==> config.mk <==
export PLATFORM = asap7
export DESIGN_NAME = sha256_msg_schedule
export DESIGN_NICKNAME = d
export VERILOG_FILES = /design/src/rtl/sha256_msg_schedule.sv
export SDC_FILE = /design/constraint.sdc
export NUM_CORES = 1
export LEC_CHECK = 0
export BUFFER_PORTS_ARGS = -buffer_cell BUFx2_ASAP7_75t_R
export CAP_MARGIN = 20
export CORE_MARGIN = 1
export CORE_UTILIZATION = 30
export CORNER = WC
export CTS_CLUSTER_SIZE = 20
export DETAILED_ROUTE_END_ITERATION = 16
export HOLD_SLACK_MARGIN = 15.0
export SETUP_SLACK_MARGIN = 30.0
export SLEW_MARGIN = 10
export SYNTH_ARGS = -nofsm -noshare
export SYNTH_HDL_FRONTEND = slang
export SYNTH_SLANG_ARGS = --single-unit
==> constraint.sdc <==
# times in ps, capacitances in fF
create_clock -name clk -period 1480 [get_ports clk]
set_input_delay 296 -clock clk [delete_from_list [all_inputs] [get_ports clk]]
set_output_delay 296 -clock clk [all_outputs]
set_load 3 [all_outputs]
==> src/rtl/sha256_msg_schedule.sv <==
// SHA-256 message schedule: passes M[0..15] through, then expands W[16..63] in a 16-word window.
// Optional build macro SHA256_SCHED_OVERRUN_ERR_EN adds a sticky overrun_err_o flag.

module sha256_msg_schedule #(
    parameter int WORD_W = 32,
    parameter int ROUNDS = 64
) (
    input  logic              clk,
    input  logic              rst,
    input  logic              valid_i,
    input  logic [WORD_W-1:0] M_i,
    output logic              in_ready_o,
    output logic              w_valid_o,
    output logic [WORD_W-1:0] W_o,
    output logic [5:0]        round_o,
    output logic              block_done_o
`ifdef SHA256_SCHED_OVERRUN_ERR_EN
    ,
    output logic              overrun_err_o
`endif
);

    typedef enum logic [0:0] {
        ST_LOAD   = 1'b0,
        ST_EXPAND = 1'b1
    } state_t;

    localparam logic [5:0] LAST_LOAD  = 6'd15;
    localparam logic [5:0] LAST_ROUND = 6'(ROUNDS - 1);

    function automatic logic [WORD_W-1:0] small_sigma0(input logic [WORD_W-1:0] x);
        small_sigma0 = {x[6:0], x[31:7]} ^ {x[17:0], x[31:18]} ^ {3'b000, x[31:3]};
    endfunction

    function automatic logic [WORD_W-1:0] small_sigma1(input logic [WORD_W-1:0] x);
        small_sigma1 = {x[16:0], x[31:17]} ^ {x[18:0], x[31:19]} ^ {10'b0000000000, x[31:10]};
    endfunction

    state_t            state_r;
    logic [5:0]        cnt_r;
    logic [WORD_W-1:0] win_r [16];
    logic [WORD_W-1:0] expand_s;
    logic              shift_en_s;
    logic [WORD_W-1:0] shift_word_s;

    // Next schedule word and the word entering the window this cycle.
    always_comb begin
        expand_s     = small_sigma1(win_r[14]) + win_r[9] + small_sigma0(win_r[1]) + win_r[0];
        shift_en_s   = 1'b0;
        shift_word_s = M_i;
        if (state_r == ST_EXPAND) begin
            shift_en_s   = 1'b1;
            shift_word_s = expand_s;
        end else begin
            shift_en_s   = valid_i;
            shift_word_s = M_i;
        end
    end

    // Sliding window: win_r[15] newest, win_r[0] oldest.
    always_ff @(posedge clk) begin
        if (rst) begin
            for (int i = 0; i < 16; i++) win_r[i] <= {WORD_W{1'b0}};
        end else if (shift_en_s) begin
            for (int i = 0; i < 15; i++) win_r[i] <= win_r[i+1];
            win_r[15] <= shift_word_s;
        end else begin
            for (int i = 0; i < 16; i++) win_r[i] <= win_r[i];
        end
    end

    // Load/expand control and registered output stream.
    always_ff @(posedge clk) begin
        if (rst) begin
            state_r      <= ST_LOAD;
            cnt_r        <= 6'd0;
            in_ready_o   <= 1'b1;
            w_valid_o    <= 1'b0;
            W_o          <= {WORD_W{1'b0}};
            round_o      <= 6'd0;
            block_done_o <= 1'b0;
        end else begin
            case (state_r)
                ST_LOAD: begin
                    block_done_o <= 1'b0;
                    if (valid_i) begin
                        W_o       <= M_i;
                        round_o   <= cnt_r;
                        w_valid_o <= 1'b1;
                        cnt_r     <= cnt_r + 6'd1;
                        if (cnt_r == LAST_LOAD) begin
                            state_r    <= ST_EXPAND;
                            in_ready_o <= 1'b0;
                        end else begin
                            state_r    <= ST_LOAD;
                            in_ready_o <= 1'b1;
                        end
                    end else begin
                        // Gap cycle: W_o/round_o keep their last values.
                        w_valid_o <= 1'b0;
                    end
                end
                ST_EXPAND: begin
                    W_o       <= expand_s;
                    round_o   <= cnt_r;
                    w_valid_o <= 1'b1;
                    if (cnt_r == LAST_ROUND) begin
                        block_done_o <= 1'b1;
                        state_r      <= ST_LOAD;
                        in_ready_o   <= 1'b1;
                        cnt_r        <= 6'd0;
                    end else begin
                        block_done_o <= 1'b0;
                        state_r      <= ST_EXPAND;
                        in_ready_o   <= 1'b0;
                        cnt_r        <= cnt_r + 6'd1;
                    end
                end
                default: begin
                    state_r      <= ST_LOAD;
                    cnt_r        <= 6'd0;
                    in_ready_o   <= 1'b1;
                    w_valid_o    <= 1'b0;
                    block_done_o <= 1'b0;
                end
            endcase
        end
    end

`ifdef SHA256_SCHED_OVERRUN_ERR_EN
    // Sticky flag for words offered while the block is not accepting input.
    always_ff @(posedge clk) begin
        if (rst) begin
            overrun_err_o <= 1'b0;
        end else if (valid_i && !in_ready_o) begin
            overrun_err_o <= 1'b1;
        end else begin
            overrun_err_o <= overrun_err_o;
        end
    end
`endif

endmodule

==> impl_metrics.ini <==
[run_status]
outcome = finished clean

[detailed_routing]
wl_m3_um = 3040
routed_wl_um = 6560
drc = 0
wl_per_cell_um = 2.84
vias = 18500
wl_m2_um = 2900
m4WireLength_um = 479
first_pass_iters = 4
viasPerCell = 7.99
drt_iter0_markers = 477
ant_nets = 0

[setup_path]
path_class = reg -> reg
crit_fanout = 6
worst_ep_arrival_time_ps = 1148
slowest_stage = FAx1
crit_path_max_incr_delay_ps = 208
r2r-start = win_r[0][57]$_SDFFCE_PN0P_
start_kind = flop
cpLargestDelayFamily = adder cells
critPathLaunch = win_r[0][57]$_SDFFCE_PN0P_
cp_num_buf_inv = 1
crit_required_ps = 1602
crit_path_end_kind = flop
crit_chain = XOR2x2 > XNOR2x2 > FAx1 > INVx1 > FAx1 > XNOR2x1 > OR4x1 > OA211x2 > OAI21x1 > AO21x1 > AO221x1 > XNOR2x2 > OA21x2 > AO21x1

[yosys]
synth_top_cell_area_share_pct = 48.4
ys_seq_elements = 560
synth_cell_types = 35
async_flop_share_pct = 0
syn_area_um2 = 338
ys.flop_type = DFFHQNx1
syn-instance-count = 2031
ys_seq_area_share_pct = 48.4
synth_fp_nets = 2128
synth_top_cell_by_area = DFFHQNx1
yosysWarnings = 1
synth.area.top_cells = DFFHQNx1 48%, OAI22x1 21%, XNOR2x2 4.7%
syn_avg_cell_area_um2 = 0.166

[final_layout]
drive_gt1_share_pct = 24.6
fin_util_pct = 32.0
nets = 2088
finalNonFillerCells = 2313
area_delta_synth_final_pct = 5.23
nFillCells = 4459
diodes = 0

[worst_hold_path]
hold_start = win_r[0][74]$_SDFFCE_PN0P_
min_path_type = reg -> reg

[sta]
tightest_slew_ps = 295
setup_violations = 0
grt_setup_unrepaired = false
final_hold_viol_count = 0
fin_worst_skew_ps = 15.4
fin_crit_sh_pct = 69.3
max_slew_margin_pct = 7.82
setup_tns_ps = 0
period_minus_slack_ps = 1026
drv_slew = 0
fmax_mhz = 974

[power_and_ir_drop]
p_sw_w = 0.000158
p_clk_share_pct = 37.8
p_int_w = 0.000511
switching_share_pct = 23.4
power.share.combinational_pct = 8.0
powerDensity_nw_per_um2 = 1890
ir_worst_vdd_uv = 874
cellLeakagePower_nw = 4240
power.total_w = 0.000673
seqPwrFrac_pct = 54.2

[global_route]
overflow = 0
grt_pass1_vias = 16600
grt_pass1_wl_um = 9940
grt_max_degree = 84
track_usage_pct = 6.12

[die]
die_area_um2 = 1260
rows = 123
die_w_um = 35.6
die-height_um = 35.6
core_um2 = 1110
initial_utilization_pct = 30.4
io_pins = 76

[cts]
numCtsBuffers = 35
cts-root-buf = BUFx8
tritoncts = built
clk_pin_slew_ps = 23
cts_resized = 0
h-tree-depth = 2
cts_setup_buffers = 0
cts_buffer_depth = 3
holdBufCountCts = 0
clkSinkCount = 560
insertion_delay_ps = 134

[placement]
dp_cells = 2260
dp_hpwl_um = 4740
globalplace.congestion = 0.598
port_buffers = 75

[run]
max_cap_viol_count = 0
[cell usage in the layout (no fill, tap or decap), drive strengths merged]
cell type  instances
AO32               6
OAI21             43
AO21              65
AND4               6
AND2              28
XNOR2            107
AOI21              5
NOR2               7
CKINVDC            2
DFFHQN           560
NAND2             37
NOR3               1
OR4                9
MAJ               22
INV              187
OR2               25
OA22               4
OA222              1
OR3               18
AO22               2
FA                62
AND3              14
OA211             14
OAI22            486
AO31               3
BUF              145
OR5                2
AO211              3
OA21              41
AO221              6
OA31               5
XOR2              89
[cells in the mapped netlist, drive strengths merged, types with 5 or more instances]
| master | count |
|---|---|
| AND2 | 28 |
| AND3 | 14 |
| AND4 | 6 |
| AO21 | 65 |
| AO221 | 6 |
| AO32 | 6 |
| AOI21 | 5 |
| BUF | 176 |
| DFFHQN | 560 |
| FA | 62 |
| INV | 184 |
| MAJ | 22 |
| NAND2 | 37 |
| NOR2 | 7 |
| OA21 | 41 |
| OA211 | 14 |
| OA31 | 5 |
| OAI21 | 43 |
| OAI22 | 486 |
| OR2 | 25 |
| OR3 | 18 |
| OR4 | 9 |
| XNOR2 | 107 |
| XOR2 | 89 |
[power by group through the flow]
stage	sequential [W]	combinational (W)	clock, W
after floorplan	0.000374	0.0000491	0
after global placement	0.000376	0.0000537	0
after detailed placement	0.000376	0.0000540	0
after CTS	0.000365	0.0000541	0.000258
after global routing	0.000364	0.0000563	0.000269
final	0.000365	0.0000539	0.000255
[cells by family after synthesis]
logic type / Yosys count / synth area share, %
xor gates and xnor gates: 196 / 9.35
adders and majority gates: 84 / 4.60
and+or+nand+nor: 147 / 3.91
AOI/OAI and AO/OA: 684 / 27.6
DFF: 560 / 48.4
buffers and inverters: 360 / 6.21
[sequential cells by signal, indices dropped and copies added, names as in the netlist]
name and count:
in_ready_o 1, w_valid_o 1, round_o 6, state_r 1, cnt_r 6, block_done_o 1
W_o 32, win_r 512
[area by class of cell]
cell class                      instances  area (um2)  share of cell area, %
Clock buffer                           46        12.0                   3.38
Clock inverter                          5        1.06                  0.299
Inverter                              184        8.08                   2.27
Multi-Input combinational cell       1111         153                   43.2
Sequential cell                       560         163                   46.0
Tap cell                              308        8.98                   2.53
Timing Repair Buffer                   99        8.44                   2.38
[through the flow]
| step | setup WS (ps) | hold slack (ps) | cell area, um2 |
|---|---|---|---|
| floorplan | 543 | 74.2 | 338 |
| global placement | 474 | 76.8 | 342 |
| detailed placement | 462 | 77.0 | 342 |
| CTS | 455 | 70.5 | 355 |
| global route | 417 | 73.8 | 355 |
| finish | 454 | 70.2 | 355 |
[final timing paths]
check                                endpoint  cells past startpoint  slack, ps
setup reg to reg  win_r[0][505]$_SDFFCE_PP0P_                     14        454
setup / recovery  win_r[0][505]$_SDFFCE_PP0P_                     14        454
hold reg to reg    win_r[0][42]$_SDFFCE_PN0P_                      1         70
hold / removal     win_r[0][42]$_SDFFCE_PN0P_                      1         70
[per-layer routing]
metal | GRT usage (%) | vias to the layer above | share of wire, %
M4 | 1.59 | 104 | 7.3
M1 | - | 6852 | -
M7 | 0 | - | 0
M2 | 15.8 | 10700 | 44
M6 | 0 | 0 | 0
M3 | 11.4 | 770 | 46
M5 | 1.15 | 0 | 2.1
[worst reg2reg max path, stage delays in order (launching register included)]
cell	delay, ps
DFFHQNx1	113
XOR2x2	68
XNOR2x2	58
FAx1	72
INVx1	34
FAx1	208
XNOR2x1	78
OR4x1	71
OA211x2	70
OAI21x1	32
AO21x1	39
AO221x1	42
XNOR2x2	55
OA21x2	38
AO21x1	37
Power figures use the tool's default switching activity.
